### src/rtl/vga_pkg.sv
// Shared VGA definitions: timing record, derived totals, colour bit-replication.
package vga_pkg;

  localparam int unsigned MAX_COLOR_BITS = 8;
  localparam int unsigned MAX_OUT_BITS   = 16;
  localparam int unsigned CIDX_W         = $clog2(MAX_COLOR_BITS);
  localparam int unsigned OIDX_W         = $clog2(MAX_OUT_BITS);

  typedef struct packed {
    int unsigned active;
    int unsigned fp;
    int unsigned sync;
    int unsigned bp;
  } vga_timing_t;

  // Total period of one axis (line or frame).
  function automatic int unsigned timing_total(input vga_timing_t t);
    return t.active + t.fp + t.sync + t.bp;
  endfunction

  // Replicate a cbits-wide channel MSB-first into obits, last copy truncated.
  function automatic logic [MAX_OUT_BITS-1:0] expand_color(
    input logic [MAX_COLOR_BITS-1:0] c,
    input int unsigned               cbits,
    input int unsigned               obits
  );
    logic [MAX_OUT_BITS-1:0] o;
    o = '0;
    for (int unsigned i = 0; i < MAX_OUT_BITS; i++) begin
      if (i < obits) begin
        o[OIDX_W'(obits - 1 - i)] = c[CIDX_W'(cbits - 1 - (i % cbits))];
      end
    end
    return o;
  endfunction

endpackage

### src/rtl/vga_timing_gen.sv
// Horizontal/vertical counters, phase decode and frame-start/vblank flags.
module vga_timing_gen
  import vga_pkg::*;
#(
  parameter vga_timing_t H_T = '{active: 640, fp: 16, sync: 96, bp: 48},
  parameter vga_timing_t V_T = '{active: 480, fp: 10, sync: 2, bp: 33},
  parameter int unsigned HW  = 10,
  parameter int unsigned VW  = 10
) (
  input  logic          clk,
  input  logic          rst_n,
  output logic [HW-1:0] h_cnt,
  output logic [VW-1:0] v_cnt,
  output logic          h_active_c,
  output logic          v_active_c,
  output logic          hs_n_c,
  output logic          vs_n_c,
  output logic          line_end_c,
  output logic          frame_end_c,
  output logic          frame_start,
  output logic          vblank
);

  localparam logic [HW-1:0] H_LAST   = HW'(timing_total(H_T) - 1);
  localparam logic [HW-1:0] H_ACT    = HW'(H_T.active);
  localparam logic [HW-1:0] H_SYNC_S = HW'(H_T.active + H_T.fp);
  localparam logic [HW-1:0] H_SYNC_E = HW'(H_T.active + H_T.fp + H_T.sync);
  localparam logic [VW-1:0] V_LAST   = VW'(timing_total(V_T) - 1);
  localparam logic [VW-1:0] V_ACT    = VW'(V_T.active);
  localparam logic [VW-1:0] V_SYNC_S = VW'(V_T.active + V_T.fp);
  localparam logic [VW-1:0] V_SYNC_E = VW'(V_T.active + V_T.fp + V_T.sync);

  logic [HW-1:0] h_nxt;
  logic [VW-1:0] v_nxt;

  // Next counter values and phase decode of the current position.
  always_comb begin
    line_end_c  = (h_cnt == H_LAST);
    frame_end_c = line_end_c && (v_cnt == V_LAST);
    h_nxt       = line_end_c ? '0 : h_cnt + HW'(1);
    v_nxt       = v_cnt;
    if (line_end_c) begin
      v_nxt = (v_cnt == V_LAST) ? '0 : v_cnt + VW'(1);
    end
    h_active_c = (h_cnt < H_ACT);
    v_active_c = (v_cnt < V_ACT);
    hs_n_c     = !((h_cnt >= H_SYNC_S) && (h_cnt < H_SYNC_E));
    vs_n_c     = !((v_cnt >= V_SYNC_S) && (v_cnt < V_SYNC_E));
  end

  // Counters plus flags computed from next values so they align with the counters.
  always_ff @(posedge clk or negedge rst_n) begin
    if (!rst_n) begin
      h_cnt       <= '0;
      v_cnt       <= '0;
      frame_start <= 1'b0;
      vblank      <= 1'b0;
    end else begin
      h_cnt       <= h_nxt;
      v_cnt       <= v_nxt;
      frame_start <= (v_nxt == V_ACT) && (h_nxt == '0);
      vblank      <= (v_nxt >= V_ACT);
    end
  end

endmodule

### src/rtl/vga_fb_scanout.sv
// VGA scanout: timing, scaled frame-buffer walk, colour expansion, DAC drive.
// Optional page flipping is enabled by defining VGA_PAGE_FLIP_EN.
module vga_fb_scanout
  import vga_pkg::*;
#(
  parameter int unsigned H_ACTIVE   = 640,
  parameter int unsigned H_FP       = 16,
  parameter int unsigned H_SYNC     = 96,
  parameter int unsigned H_BP       = 48,
  parameter int unsigned V_ACTIVE   = 480,
  parameter int unsigned V_FP       = 10,
  parameter int unsigned V_SYNC     = 2,
  parameter int unsigned V_BP       = 33,
  parameter int unsigned SCALE_LOG2 = 4,
  parameter int unsigned FB_W       = 40,
  parameter int unsigned FB_H       = 30,
  parameter int unsigned COLOR_BITS = 2,
  parameter int unsigned OUT_BITS   = 10,
`ifdef VGA_PAGE_FLIP_EN
  parameter int unsigned FB_ADDR_WIDTH = 12
`else
  parameter int unsigned FB_ADDR_WIDTH = 11
`endif
) (
  input  logic                     iCLK,
  input  logic                     iRST_N,
`ifdef VGA_PAGE_FLIP_EN
  input  logic                     iPage_Sel,
  output logic                     oPage_Active,
`endif
  output logic [FB_ADDR_WIDTH-1:0] oFB_Addr,
  input  logic [3*COLOR_BITS-1:0]  iFB_Data,
  input  logic [3*COLOR_BITS-1:0]  iBorder_RGB,
  output logic [OUT_BITS-1:0]      oVGA_R,
  output logic [OUT_BITS-1:0]      oVGA_G,
  output logic [OUT_BITS-1:0]      oVGA_B,
  output logic                     oVGA_H_SYNC,
  output logic                     oVGA_V_SYNC,
  output logic                     oVGA_BLANK,
  output logic                     oVGA_SYNC,
  output logic                     oVGA_CLOCK,
  output logic                     oFrame_Start,
  output logic                     oVblank
);

  localparam vga_timing_t H_T = '{active: H_ACTIVE, fp: H_FP, sync: H_SYNC, bp: H_BP};
  localparam vga_timing_t V_T = '{active: V_ACTIVE, fp: V_FP, sync: V_SYNC, bp: V_BP};
  localparam int unsigned HW  = $clog2(timing_total(H_T) + 1);
  localparam int unsigned VW  = $clog2(timing_total(V_T) + 1);
`ifdef VGA_PAGE_FLIP_EN
  localparam int unsigned PAW = FB_ADDR_WIDTH - 1;
`else
  localparam int unsigned PAW = FB_ADDR_WIDTH;
`endif
  localparam logic [HW-1:0] FB_W_H   = HW'(FB_W);
  localparam logic [VW-1:0] FB_H_V   = VW'(FB_H);
  localparam logic [VW-1:0] SUB_MASK = VW'((1 << SCALE_LOG2) - 1);

  logic [HW-1:0]  h_cnt, col_c;
  logic [VW-1:0]  v_cnt, v_row_c;
  logic           h_active_c, v_active_c, hs_n_c, vs_n_c, line_end_c, frame_end_c;
  logic           in_fb_c;
  logic [PAW-1:0] row_base, addr_c;
  logic           s1_active, s1_in_fb, s1_hs_n, s1_vs_n;
  logic           s2_active, s2_in_fb, s2_hs_n, s2_vs_n;
  logic [3*COLOR_BITS-1:0] pix_c;

  vga_timing_gen #(.H_T(H_T), .V_T(V_T), .HW(HW), .VW(VW)) u_timing (
    .clk         (iCLK),
    .rst_n       (iRST_N),
    .h_cnt       (h_cnt),
    .v_cnt       (v_cnt),
    .h_active_c  (h_active_c),
    .v_active_c  (v_active_c),
    .hs_n_c      (hs_n_c),
    .vs_n_c      (vs_n_c),
    .line_end_c  (line_end_c),
    .frame_end_c (frame_end_c),
    .frame_start (oFrame_Start),
    .vblank      (oVblank)
  );

  assign oVGA_SYNC  = 1'b0;
  assign oVGA_CLOCK = ~iCLK;

  // Buffer cell under the beam and its address.
  always_comb begin
    col_c   = h_cnt >> SCALE_LOG2;
    v_row_c = v_cnt >> SCALE_LOG2;
    in_fb_c = h_active_c && v_active_c && (col_c < FB_W_H) && (v_row_c < FB_H_V);
    addr_c  = row_base + PAW'(col_c);
  end

  // Row base steps by one buffer row after the last screen line of each scaled row.
  always_ff @(posedge iCLK or negedge iRST_N) begin
    if (!iRST_N) begin
      row_base <= '0;
    end else if (frame_end_c) begin
      row_base <= '0;
    end else if (line_end_c && ((v_cnt & SUB_MASK) == SUB_MASK) && (v_row_c < FB_H_V)) begin
      row_base <= row_base + PAW'(FB_W);
    end
  end

`ifdef VGA_PAGE_FLIP_EN
  logic page_q;

  // Displayed page only changes at the frame-start strobe.
  always_ff @(posedge iCLK or negedge iRST_N) begin
    if (!iRST_N) begin
      page_q <= 1'b0;
    end else if (oFrame_Start) begin
      page_q <= iPage_Sel;
    end
  end

  assign oPage_Active = page_q;
`endif

  // Stage 1: address register (held outside the buffer area) and flag delay.
  always_ff @(posedge iCLK or negedge iRST_N) begin
    if (!iRST_N) begin
      oFB_Addr  <= '0;
      s1_active <= 1'b0;
      s1_in_fb  <= 1'b0;
      s1_hs_n   <= 1'b1;
      s1_vs_n   <= 1'b1;
    end else begin
      if (in_fb_c) begin
`ifdef VGA_PAGE_FLIP_EN
        oFB_Addr <= {page_q, addr_c};
`else
        oFB_Addr <= addr_c;
`endif
      end
      s1_active <= h_active_c && v_active_c;
      s1_in_fb  <= in_fb_c;
      s1_hs_n   <= hs_n_c;
      s1_vs_n   <= vs_n_c;
    end
  end

  // Stage 2: flags wait for the buffer read data.
  always_ff @(posedge iCLK or negedge iRST_N) begin
    if (!iRST_N) begin
      s2_active <= 1'b0;
      s2_in_fb  <= 1'b0;
      s2_hs_n   <= 1'b1;
      s2_vs_n   <= 1'b1;
    end else begin
      s2_active <= s1_active;
      s2_in_fb  <= s1_in_fb;
      s2_hs_n   <= s1_hs_n;
      s2_vs_n   <= s1_vs_n;
    end
  end

  // Colour select: black in blanking, buffer word inside, border outside.
  always_comb begin
    pix_c = '0;
    if (s2_active) begin
      pix_c = s2_in_fb ? iFB_Data : iBorder_RGB;
    end
  end

  // Stage 3: DAC pins and syncs registered together.
  always_ff @(posedge iCLK or negedge iRST_N) begin
    if (!iRST_N) begin
      oVGA_R      <= '0;
      oVGA_G      <= '0;
      oVGA_B      <= '0;
      oVGA_BLANK  <= 1'b0;
      oVGA_H_SYNC <= 1'b1;
      oVGA_V_SYNC <= 1'b1;
    end else begin
      oVGA_R      <= OUT_BITS'(expand_color(MAX_COLOR_BITS'(pix_c[3*COLOR_BITS-1:2*COLOR_BITS]),
                                            COLOR_BITS, OUT_BITS));
      oVGA_G      <= OUT_BITS'(expand_color(MAX_COLOR_BITS'(pix_c[2*COLOR_BITS-1:COLOR_BITS]),
                                            COLOR_BITS, OUT_BITS));
      oVGA_B      <= OUT_BITS'(expand_color(MAX_COLOR_BITS'(pix_c[COLOR_BITS-1:0]),
                                            COLOR_BITS, OUT_BITS));
      oVGA_BLANK  <= s2_active;
      oVGA_H_SYNC <= s2_hs_n;
      oVGA_V_SYNC <= s2_vs_n;
    end
  end

endmodule
### config.mk
export PLATFORM = ihp-sg13g2
export DESIGN_NAME = vga_fb_scanout
export DESIGN_NICKNAME = d
export VERILOG_FILES = /design/src/rtl/vga_pkg.sv /design/src/rtl/vga_timing_gen.sv /design/src/rtl/vga_fb_scanout.sv
export SDC_FILE = /design/constraint.sdc
export NUM_CORES = 1
export LEC_CHECK = 0
export ABC_AREA = 1
export BUFFER_PORTS_ARGS = -buffer_cell sg13g2_buf_4
export CORE_MARGIN = 22
export CORE_UTILIZATION = 55
export CTS_CLUSTER_DIAMETER = 60
export DETAILED_ROUTE_END_ITERATION = 8
export GPL_TIMING_DRIVEN = 0
export PLACE_DENSITY = 0.91
export SLEW_MARGIN = 20
export SYNTH_ARGS = -nofsm -noshare
export SYNTH_HDL_FRONTEND = slang
export SYNTH_HIERARCHICAL = 1
export SYNTH_SLANG_ARGS = --single-unit
### constraint.sdc
create_clock -name iCLK -period 1.6 [get_ports iCLK]
set_input_delay 0.24 -clock iCLK [delete_from_list [all_inputs] [get_ports iCLK]]
set_output_delay 0.24 -clock iCLK [all_outputs]
set_load 0.1 [all_outputs]
Word-level counts from Yosys, hierarchy flattened

Index checks and enable logic that the tools add are counted.

Flip-flop bits (word level): 85
Logic and storage cells: 58
Output and inout port bits: 48
Input bits: 14

Add/subtract/negate cells: 4
Order comparisons: 9
Bitwise operators: 1
Equal/unequal tests: 4
Reductions and logical operators: 13
Mux-type cells: 7

Operators with widths:

| cell                    | number |
|---|---|
| $mux W10                | 3 |
| $mux W11                | 2 |
| $add A10 B1 Y10 const B | 2 |
| $eq A10 B10 Y1 const B  | 2 |
| $ge A10 B9 Y1 const B   | 2 |
| $lt A10 B10 Y1 const B  | 2 |
| $lt A10 B9 Y1 const B   | 2 |
| $mux W6                 | 2 |
| $add A11 B6 Y11         | 1 |
| $add A11 B6 Y11 const B | 1 |
| $eq A10 B9 Y1 const B   | 1 |
| $ge A10 B10 Y1 const B  | 1 |
| $logic_not A10 Y1       | 1 |
| $logic_and A1 B1 Y1     | 9 |
| $lt A6 B5 Y1 const B    | 1 |
| $lt A6 B6 Y1 const B    | 1 |
| $eq A4 B4 Y1 const B    | 1 |
| $logic_not A1 Y1        | 2 |
| $reduce_bool A2 Y1      | 1 |
| $not A1 Y1              | 1 |

Logic depth before layout (Yosys ltp)

Gate-level depths: netlist (run 1).

Word-level depth: 5
Mapped depth: 12
Depth with buffers taken out: 12

Hierarchy

Netlist (run 1), hierarchy kept.

By module, submodules not included:

| module         | cells each | seq. area each (um^2) | instances | area each (um^2) |
|---|---|---|---|---|
| vga_fb_scanout | 184        | 1763.6                | 1         | 3017.3 |
| vga_timing_gen | 157        | 1077.8                | 1         | 2204.5 |

==> results.txt, run 1 <==
DRC -> 0
Clock Path Buffers -> 2
TAP cells -> 0
CTS tree -> done
Post-DP Area -> 0.00619 mm2
P&R area growth vs syn -> 27.4%
Power density of the placed cells -> 526 mW/mm2
Worst hold slack -> 0.0773 ns
Endpoints failing hold -> 0
Placeable Area -> 0.00916 mm2
Switching Share -> 0.203
Relative slew slack -> 0.902
Register area share after synthesis -> 0.544
CP bufs+invs -> 4
Max Cap Viol -> 0
Gr usage total -> 0.0733
Slew @ Worst Pin -> 0.247 ns
Clock Skews -> 0.00647 ns
Final HPWL from detailed placement -> 7740 um
Fin util -> 0.726
Distinct cells, synth -> 25
Crit-path max FO -> 16
Vias in the first global route -> 2,426
RSZ-0062 raised after global routing -> no
Crit-path cells -> buf_4, buf_8, inv_1, buf_4
Vias -> 2,501
First-pass GRT wire length -> 15,900 um
GRT overflow -> 0
Synthesized flop and latch total -> 58
Crit-path slowest cell -> buf_4
Sequential Power Share -> 0.552
Critical Setup Path Class -> clock port to primary output
Status -> finished with violations
Routability cong. -> 0.575
Final wirelength -> 10,400 um
Syn Area/Cell -> 15.3 um2
CP Data Arrival Time -> 1.28 ns
Power share of the clock group -> 0.378
Drt pass-1 iters -> 4
Final nets -> 451
Row count -> 25
Die H -> 141 um
Switching pwr -> 0.000711 W
Pins over their fanout limit -> 1
Critical Path Most Common Cell -> buf_4
CTS root buf -> buf_4
Port bufs -> 60
Cell area after synthesis -> 0.00522 mm2
Critical path capture point type -> primary output
Int Pwr -> 0.00279 W
Leakage -> 209 nW
CTS buffer count -> 17
WP depth -> 4
Starting DRT DRC Count -> 224
Top FF cell, synth -> dfrbpq_1
CP Data Required Time -> 1.36 ns
Combinational power share -> 0.070
Setup violations, final -> 0
Worst hold stages -> 3
Critical path's largest stage delay -> 0.16 ns
Worst vdd ir -> 0.00647 V
Cts hold-fix bufs -> 0
Syn Nets -> 355
CTS HTree Levels -> 4
Reg2Reg Depth -> 12
Pins Over Slew Limit -> 0
Die area -> 0.0200 mm2
Worst-Skew Late Latency -> 0.33 ns
Failing checks -> max-fanout violations
Final instance area -> 0.00665 mm2
DR vias/cell -> 5.67
Worst hold-check path type -> input port to register
Final setup TNS -> 0 ns
Io pins -> 62
Detail Route Antenna Nets -> 0
Synth Warn # -> 4
N_diodes -> 0
Worst-path clk slew -> 0.03 ns
Antenna violations before repair -> 0
Gate count of the mapped netlist -> 341
Post-detailed-route wirelength per cell -> 23.6 um
CP startpoint kind -> clock port
Largest net degree at the start of global routing -> 17
Cell family with most CP delay -> buffers and inverters
Starting density of the core -> 0.570
Die W -> 141 um
Layout cell share with drive strength beyond 1 -> 0.254
-- registers in the layout, summed over array words and instances, names as in the netlist, 2 cells and up --
name,flops
oVGA_R,2
u_timing/v_cnt,10
oVGA_G,2
oFB_Addr,11
row_base,8
u_timing/h_cnt,10
oVGA_B,2
-- per-layer routing --
layer	part of all wire	wire length (um)	global-route usage
Metal4	0.040	421	0
Metal3	0.44	4570	0.110
Metal2	0.52	5420	0.194
Metal5	0	0	0
-- cell families after synthesis --
group,count (synthesis),share of synthesized area
AOI/OAI and AO/OA,30,0.0532
muxes,3,0.0104
buffers and inverters,76,0.0935
and+or+nand+nor,164,0.272
DFF,58,0.544
xor gates and xnor gates,9,0.0250
other,1,0.00139
-- worst paths after layout --
| check | start | to | slack [ns] |
|---|---|---|---|
| worst max-delay path | iCLK | oVGA_CLOCK | 0.08 |
| worst min-delay path | iFB_Data[5] | oVGA_R[7] | 0.08 |
| worst max register to register | u_timing/h_cnt[0] | u_timing/frame_start | 0.14 |
| worst min register to register | s2_vs_n | oVGA_V_SYNC | 0.19 |
| max in group asynchronous | iRST_N | u_timing/h_cnt[5] | 0.81 |
| min in group asynchronous | iRST_N | u_timing/h_cnt[6] | 0.23 |
-- final cells by class --
| class | count | area, um2 |
|---|---|---|
| flip-flops and latches | 58 | 2840 |
| inverters | 47 | 265 |
| fillers | 410 | 2510 |
| tie cells | 1 | 7.26 |
| plain buffers | 28 | 218 |
| clock inverters | 6 | 32.7 |
| repair buffers | 76 | 983 |
| clock buffers | 19 | 414 |
| multi-input cells | 206 | 1890 |
-- placed cells by master (no fill, tap or decap), types with 2 or more instances in the layout --
master    netlist  routed
a21oi_1        13      13
buf_1          26      42
buf_2           0       2
buf_4           2      63
buf_8           0      16
dfrbpq_1       58      58
inv_1          45      50
inv_2           2       2
mux2_1          3       3
nand2_1        57      57
nand2_2        11      11
nand2b_1        6       6
nand3_1        23      23
nand4_1        10      10
nor2_1         27      27
nor2_2          9       9
nor2b_1         7       7
nor2b_2         3       3
nor3_1          7       6
nor3_2          3       4
o21ai_1        16      16
xnor2_1         8       8
-- stage by stage --
stage	total power, W	setup WS (ns)	std cells
6_report	0.00350	0.0843	441
5_1_grt	0.00359	0.0170	441
4_1_cts	0.00353	0.0230	438
3_5_place_dp	0.00232	0.0462	415
3_3_place_gp	0.00230	0.187	401
2_1_floorplan	0.00219	0.274	341
-- synthesized netlist by cell type, types with 2 or more instances --
library cell / number / area share
buf_1: 26 / 0.036
inv_1: 45 / 0.047
mux2_1: 3 / 0.010
nand2b_1: 6 / 0.010
nor3_1: 7 / 0.012
buf_4: 2 / 0.0056
nand2_2: 11 / 0.023
o21ai_1: 16 / 0.028
nor3_2: 3 / 0.0094
inv_2: 2 / 0.0028
a21oi_1: 13 / 0.023
nand2_1: 57 / 0.079
nor2_2: 9 / 0.019
nor2_1: 27 / 0.038
nand4_1: 10 / 0.021
nor2b_2: 3 / 0.0073
nand3_1: 23 / 0.040
nor2b_1: 7 / 0.012
dfrbpq_1: 58 / 0.54
xnor2_1: 8 / 0.022
-- power by group through the flow --
stage	Sequential (W)	Clock, W	Combinational [W]
finish	0.00193	0.00132	0.000245
global route	0.00193	0.00141	0.000253
CTS	0.00193	0.00135	0.000246
detailed placement	0.00195	0.000121	0.000245
global placement	0.00195	0.000121	0.000235
floorplan	0.00198	0.0000923	0.000126
-- timing repair --
action,in CTS,in global routing
setup endpoints to repair,0,11
gates resized for setup,0,3
setup buffers,0,3
-- worst reg2reg max path, stage delays in order, from the launching register on --
cell      delay [ns]
dfrbpq_1        0.21
nand2_2         0.10
nor3_2          0.13
buf_4           0.14
buf_2           0.12
nand3_1         0.12
nand2_1         0.07
nand2_2         0.05
nor2_1          0.09
nand2_1         0.06
nor2_1          0.08
nand3_1         0.11
nor2_2          0.06
No activity file was read; power rests on OpenSTA's default activity.
==> inputs of run 2 (changes only) <==
PLACE_DENSITY = 0.81   (was 0.91)
==> run 2 against run 1 <==
  * The run still ends with max-fanout violations unresolved
  * Utilization fell by 0.32 points
  * Global-route usage is 0.71 points lower
  * Worst hold slack gained 0.00064 ns
  * Critical path depth stayed put
  * Critical endpoint unchanged
  * Largest power group unchanged
==> results.txt, run 2 (synthesis gave the netlist of run 1 again) <==
Critical Setup Path Class -> clock port to primary output
Clock Skews -> 0.00899 ns
CTS tree -> done
Switching Share -> 0.199
Worst hold-check path type -> input port to register
CP Data Required Time -> 1.36 ns
Worst vdd ir -> 0.00417 V
Final nets -> 448
Power share of the clock group -> 0.375
Die W -> 141 um
Reg2Reg Launch Point -> u_timing/h_cnt[7]
Reg2reg setup slack -> 0.14 ns
Largest net degree at the start of global routing -> 17
Switching pwr -> 0.000694 W
Endpoints failing hold -> 0
Placeable Area -> 0.00916 mm2
DRC -> 0
Status -> finished with violations
Worst-Skew Late Latency -> 0.33 ns
Detail Route Antenna Nets -> 0
CTS root buf -> buf_4
CP startpoint kind -> clock port
Crit path from -> iCLK
Relative slew slack -> 0.884
Fill count -> 407
Critical path capture point type -> primary output
Pins Over Slew Limit -> 0
Worst hold path startpoint -> iFB_Data[4]
DR vias/cell -> 5.42
Antenna violations before repair -> 0
Worst R2R End -> row_base[8]
Row count -> 25
CTS buffer count -> 17
Gr usage total -> 0.0662
Cts hold-fix bufs -> 0
Combinational power share -> 0.070
Starting DRT DRC Count -> 90
Setup violations, final -> 0
Final HPWL from detailed placement -> 7420 um
Die area -> 0.0200 mm2
Vias in the first global route -> 2,290
TAP cells -> 0
Failing checks -> max-fanout violations
Max FFs per register -> 11
Final setup TNS -> 0 ns
Power density of the placed cells -> 525 mW/mm2
Sequential Power Share -> 0.555
Top flop regs -> oFB_Addr (11), u_timing/h_cnt (10), u_timing/v_cnt (10)
Port bufs -> 60
Worst hold slack -> 0.0780 ns
Drt pass-1 iters -> 4
GRT overflow -> 0
Crit-path max FO -> 16
Most flops, register -> oFB_Addr
Worst hold stages -> 3
CP Data Arrival Time -> 1.27 ns
Die H -> 141 um
Worst-path clk slew -> 0.03 ns
Layout cell share with drive strength beyond 1 -> 0.253
Clock Path Buffers -> 2
Most common cell after layout, fill and taps aside -> buf_4
Most frequent cells in the layout -> buf_4 (63), dfrbpq_1 (58), nand2_1 (57), inv_1 (50), buf_1 (39)
Max Cap Viol -> 0
Routability cong. -> 0.576
RSZ-0062 raised after global routing -> no
Slew @ Worst Pin -> 0.292 ns
First-pass GRT wire length -> 14,400 um
Int Pwr -> 0.00279 W
N_diodes -> 0
Post-detailed-route wirelength per cell -> 21.4 um
Starting density of the core -> 0.570
P&R area growth vs syn -> 26.9%
Endpoint, Worst Hold -> oVGA_R[8]
Vias -> 2,374
Io pins -> 62
Leakage -> 210 nW
Pins over their fanout limit -> 1
Final wirelength -> 9360 um
CTS HTree Levels -> 4
Reg2Reg Depth -> 11
[run 2: what timing repair did]
item                                    in CTS  in global routing
endpoints found under the setup margin       0                  5
resized for setup                            0                  2
setup buffers                                0                  1
[run 2: power by group through the flow]
| stage | logic (W) | registers, W | clock network, W |
|---|---|---|---|
| after global routing | 0.000251 | 0.00193 | 0.00139 |
| after floorplan | 0.000126 | 0.00198 | 0.0000923 |
| final | 0.000243 | 0.00193 | 0.00131 |
| after CTS | 0.000245 | 0.00193 | 0.00133 |
| after detailed placement | 0.000244 | 0.00195 | 0.000121 |
| after global placement | 0.000236 | 0.00195 | 0.000121 |
[run 2: through the flow]
step / utilization / setup slack (ns) / std cells / area [um2] / total power (W)
2_1_floorplan: - / 0.274 / 341 / 5220 / 0.00219
3_3_place_gp: 0.665 / 0.155 / 401 / 6090 / 0.00231
3_5_place_dp: 0.675 / 0.0564 / 414 / 6190 / 0.00231
4_1_cts: 0.722 / 0.0388 / 437 / 6610 / 0.00350
5_1_grt: 0.723 / 0.0141 / 438 / 6620 / 0.00358
6_report: 0.723 / 0.0863 / 438 / 6620 / 0.00348
[run 2: how the worst max path moves through the flow]
| stage | cells past startpoint | slack [ns] | to |
|---|---|---|---|
| 2_1_floorplan | 1 | 0.27 | oVGA_CLOCK |
| 3_3_place_gp | 10 | 0.16 | row_base[8] |
| 3_5_place_dp | 11 | 0.06 | row_base[8] |
| 4_1_cts | 11 | 0.04 | row_base[8] |
| 5_1_grt | 10 | 0.01 | row_base[4] |
| 6_report | 4 | 0.09 | oVGA_CLOCK |
[run 2: final cells by class]
type | count | area, um2 | area share
flip-flops and latches | 58 | 2840 | 0.429
multi-input cells | 206 | 1890 | 0.285
repair buffers | 73 | 962 | 0.145
clock buffers | 19 | 414 | 0.0624
inverters | 47 | 265 | 0.0400
plain buffers | 28 | 218 | 0.0329
clock inverters | 6 | 32.7 | 0.00493
tie cells | 1 | 7.26 | 0.00110
[run 2: critical path: stages]
cell and delay, ns:
buf_4 0.16, buf_8 0.12, inv_1 0.03, buf_4 0.16
[run 2: layer usage]
metal	up-vias	part of all wire	global-route usage	wire length, um
Metal1	1296	-	-	-
Metal2	1037	0.52	0.167	4840
Metal3	41	0.46	0.105	4340
Metal4	0	0.019	0	182
Metal5	-	0	0	0
==> inputs of run 3 (changes only) <==
CORE_MARGIN = default   (was 22)
CORE_UTILIZATION = 54   (was 55)
SYNTH_HIERARCHICAL = default   (was 1)
==> run 3 against run 2 <==
  * The run still ends with max-fanout violations unresolved
  * Design area down 7.8%
  * First-iteration DRC count increased by 12%
  * Global-route usage rose by 0.61 points
  * Non-clock buffer count shrank 4
  * Largest power group unchanged
  * Clock power barely moved
  * Wire length is 13% lower
  * Final cell count down 8.7%
  * Clock-buffer cell count fell by 1
  * Clock skew is 0.0059 ns lower
  * Die area down 17%
  * Power is 2.2% lower
  * Critical endpoint unchanged
==> results.txt, run 3 <==
Detail Route Antenna Nets -> 0
Layout cell share with drive strength beyond 1 -> 0.210
DR vias/cell -> 5.26
Wl on Metal2 -> 4370 um
WL Metal3 -> 3630 um
Cts hold-fix bufs -> 0
Status -> finished with violations
Post-route total power -> 0.00340 W
Reg2Reg Launch Point -> u_timing.h_cnt[0]
Pins over their fanout limit -> 1
Worst R2R End -> u_timing.frame_start
Syn Area/Cell -> 15.5 um2
CTS tree -> done
RSZ-0062 raised after global routing -> yes
Setup violations, final -> 0
Die H -> 129 um
Final setup TNS -> 0 ns
Synth top cells by count -> dfrbpq_1 (56), nand2_1 (52), inv_1 (49)
Syn Nets -> 318
Post-synthesis simple-gate area fraction -> 0.234
N_diodes -> 0
Critical Setup Path Class -> clock port to primary output
Gate count of the mapped netlist -> 304
Final nets -> 409
Port bufs -> 54
Worst-path clk slew -> 0.03 ns
Drt pass-1 iters -> 4
Die area -> 0.0165 mm2
Starting DRT DRC Count -> 101
Ranking of synthesized cells by area -> dfrbpq_1 (58%), nand2_1 (8.0%), inv_1 (5.6%)
Max FFs per register -> 11
Die W -> 129 um
XOR/XNOR Fraction of Synth Area -> 0.0307
Placeable Area -> 0.00845 mm2
Critical path capture point type -> primary output
Largest family of logic cells by synthesized area -> simple AND/OR/NAND/NOR gates
Antenna violations before repair -> 0
CTS root buf -> buf_4
Post-detailed-route wirelength per cell -> 20.4 um
Worst hold-check path type -> input port to register
Vias -> 2,105
Distinct cells, synth -> 24
Worst-Skew Late Latency -> 0.32 ns
Compound-gate portion of the synthesized area -> 0.0534
GRT overflow -> 0
Starting density of the core -> 0.559
Synth Warn # -> 1
First-pass GRT wire length -> 12,800 um
TAP cells -> 0
Endpoints failing hold -> 0
Reg2reg setup slack -> 0.12 ns
Routability cong. -> 0.448
Crit-path max FO -> 16
Relative slew slack -> 0.906
Final HPWL from detailed placement -> 6310 um
Row count -> 24
Area leader, netlist -> dfrbpq_1
DR WL Metal4 -> 132 um
Most frequent cells in the layout -> buf_4 (56), dfrbpq_1 (56), inv_1 (55), nand2_1 (51), buf_1 (42)
Failing checks -> max-fanout violations
Worst hold slack -> 0.0542 ns
Vias in the first global route -> 2,144
Power density of the placed cells -> 557 mW/mm2
Top flop regs -> oFB_Addr (11), u_timing.h_cnt (10), u_timing.v_cnt (10)
CP startpoint kind -> clock port
Io pins -> 62
Most frequent cell after synthesis -> dfrbpq_1
CP Data Required Time -> 1.36 ns
CTS buffer count -> 17
Pins Over Slew Limit -> 0
Register area share after synthesis -> 0.580
Fin util -> 0.723
Synthesized flop and latch total -> 56
Reg2Reg Depth -> 9
Worst vdd ir -> 0.00510 V
CTS HTree Levels -> 4
Worst hold stages -> 3
Cell area after synthesis -> 0.00473 mm2
Clock Skews -> 0.00312 ns
Largest net degree at the start of global routing -> 17
Endpoint, Worst Hold -> oVGA_R[8]
Gr usage total -> 0.0723
Worst hold path startpoint -> iFB_Data[4]
Slew @ Worst Pin -> 0.235 ns
DRC -> 0
Final wirelength -> 8150 um
CP Data Arrival Time -> 1.27 ns
Most flops, register -> oFB_Addr
Clock Path Buffers -> 2
P&R area growth vs syn -> 29.3%
Synth top area share -> 0.580
Leakage -> 193 nW
Mux contribution to synthesized area -> 0.00384
Max Cap Viol -> 0
Top FF cell, synth -> dfrbpq_1
run 3: cell types whose count changed in the layout (fill, tap and decap cells not counted), moves of 5 or more:
| cell | previous run | this run |
|---|---|---|
| nor2b_1 | 7 | 2 |
| nor2_1 | 27 | 34 |
| nand2_2 | 11 | 3 |
| nand3_1 | 23 | 16 |
| inv_1 | 50 | 55 |
| nand4_1 | 10 | 5 |
| buf_4 | 63 | 56 |
| nor2_2 | 9 | 0 |
| nand2_1 | 57 | 51 |
run 3: critical path: stages:
cell and delay, ns:
buf_4 0.16, buf_8 0.12, inv_1 0.03, buf_4 0.16
run 3: cell families (layout without fill, tap and decap cells):
kind of cell	after synthesis	after routing
buffers and inverters	75	171
XOR/XNOR	10	10
multiplexers	1	1
other	1	1
flip-flops	56	56
AND/OR/NAND/NOR	134	134
AO/OA/AOI/OAI	27	27
run 3: what timing repair did:
action | CTS | global route
endpoints found under the hold margin | 0 | 0
gates resized for setup | 0 | 6
setup buffers | 1 | 5
cloned | 0 | 0
setup endpoints to repair | 1 | 11
pin swaps | 1 | 3
run 3: how the worst max path moves through the flow:
stage	from	end	slack, ns	cells after the start
2_1_floorplan	iCLK	oVGA_CLOCK	0.27	1
3_3_place_gp	u_timing.h_cnt[0]	u_timing.frame_start	0.03	10
3_5_place_dp	u_timing.h_cnt[0]	row_base[10]	0.01	12
4_1_cts	u_timing.h_cnt[0]	u_timing.frame_start	0.006	11
5_1_grt	u_timing.h_cnt[0]	u_timing.frame_start	-0.04	9
6_report	iCLK	oVGA_CLOCK	0.09	4
run 3: metal layers:
metal,vias up,track usage,share of wire
Metal1,1168,-,-
Metal2,907,0.187,0.54
Metal3,27,0.111,0.45
Metal4,3,0,0.016
Metal5,-,0,0.0025
run 3: stage by stage:
step	cell area [um2]	cells	setup WS (ns)
floorplan	4730	304	0.274
global placement	5510	358	0.0317
detailed placement	5600	370	0.0149
CTS	6030	395	0.00571
global route	6110	400	-0.0360
finish	6110	400	0.0854
run 3: layout make-up:
class	instances	area [um2]
Multi-Input combinational cell	172	1530
Fill cell	377	2340
Clock buffer	18	406
Timing Repair Buffer	71	924
Sequential cell	56	2740
Buffer	26	189
Clock inverter	8	43.5
Tie cell	1	7.26
Inverter	48	263
run 3: report_power, final:
group          internal [W]  switching, W
clock              0.000791      0.000509
sequential          0.00187    0.00000484
combinational     0.0000586      0.000174
total               0.00272      0.000687
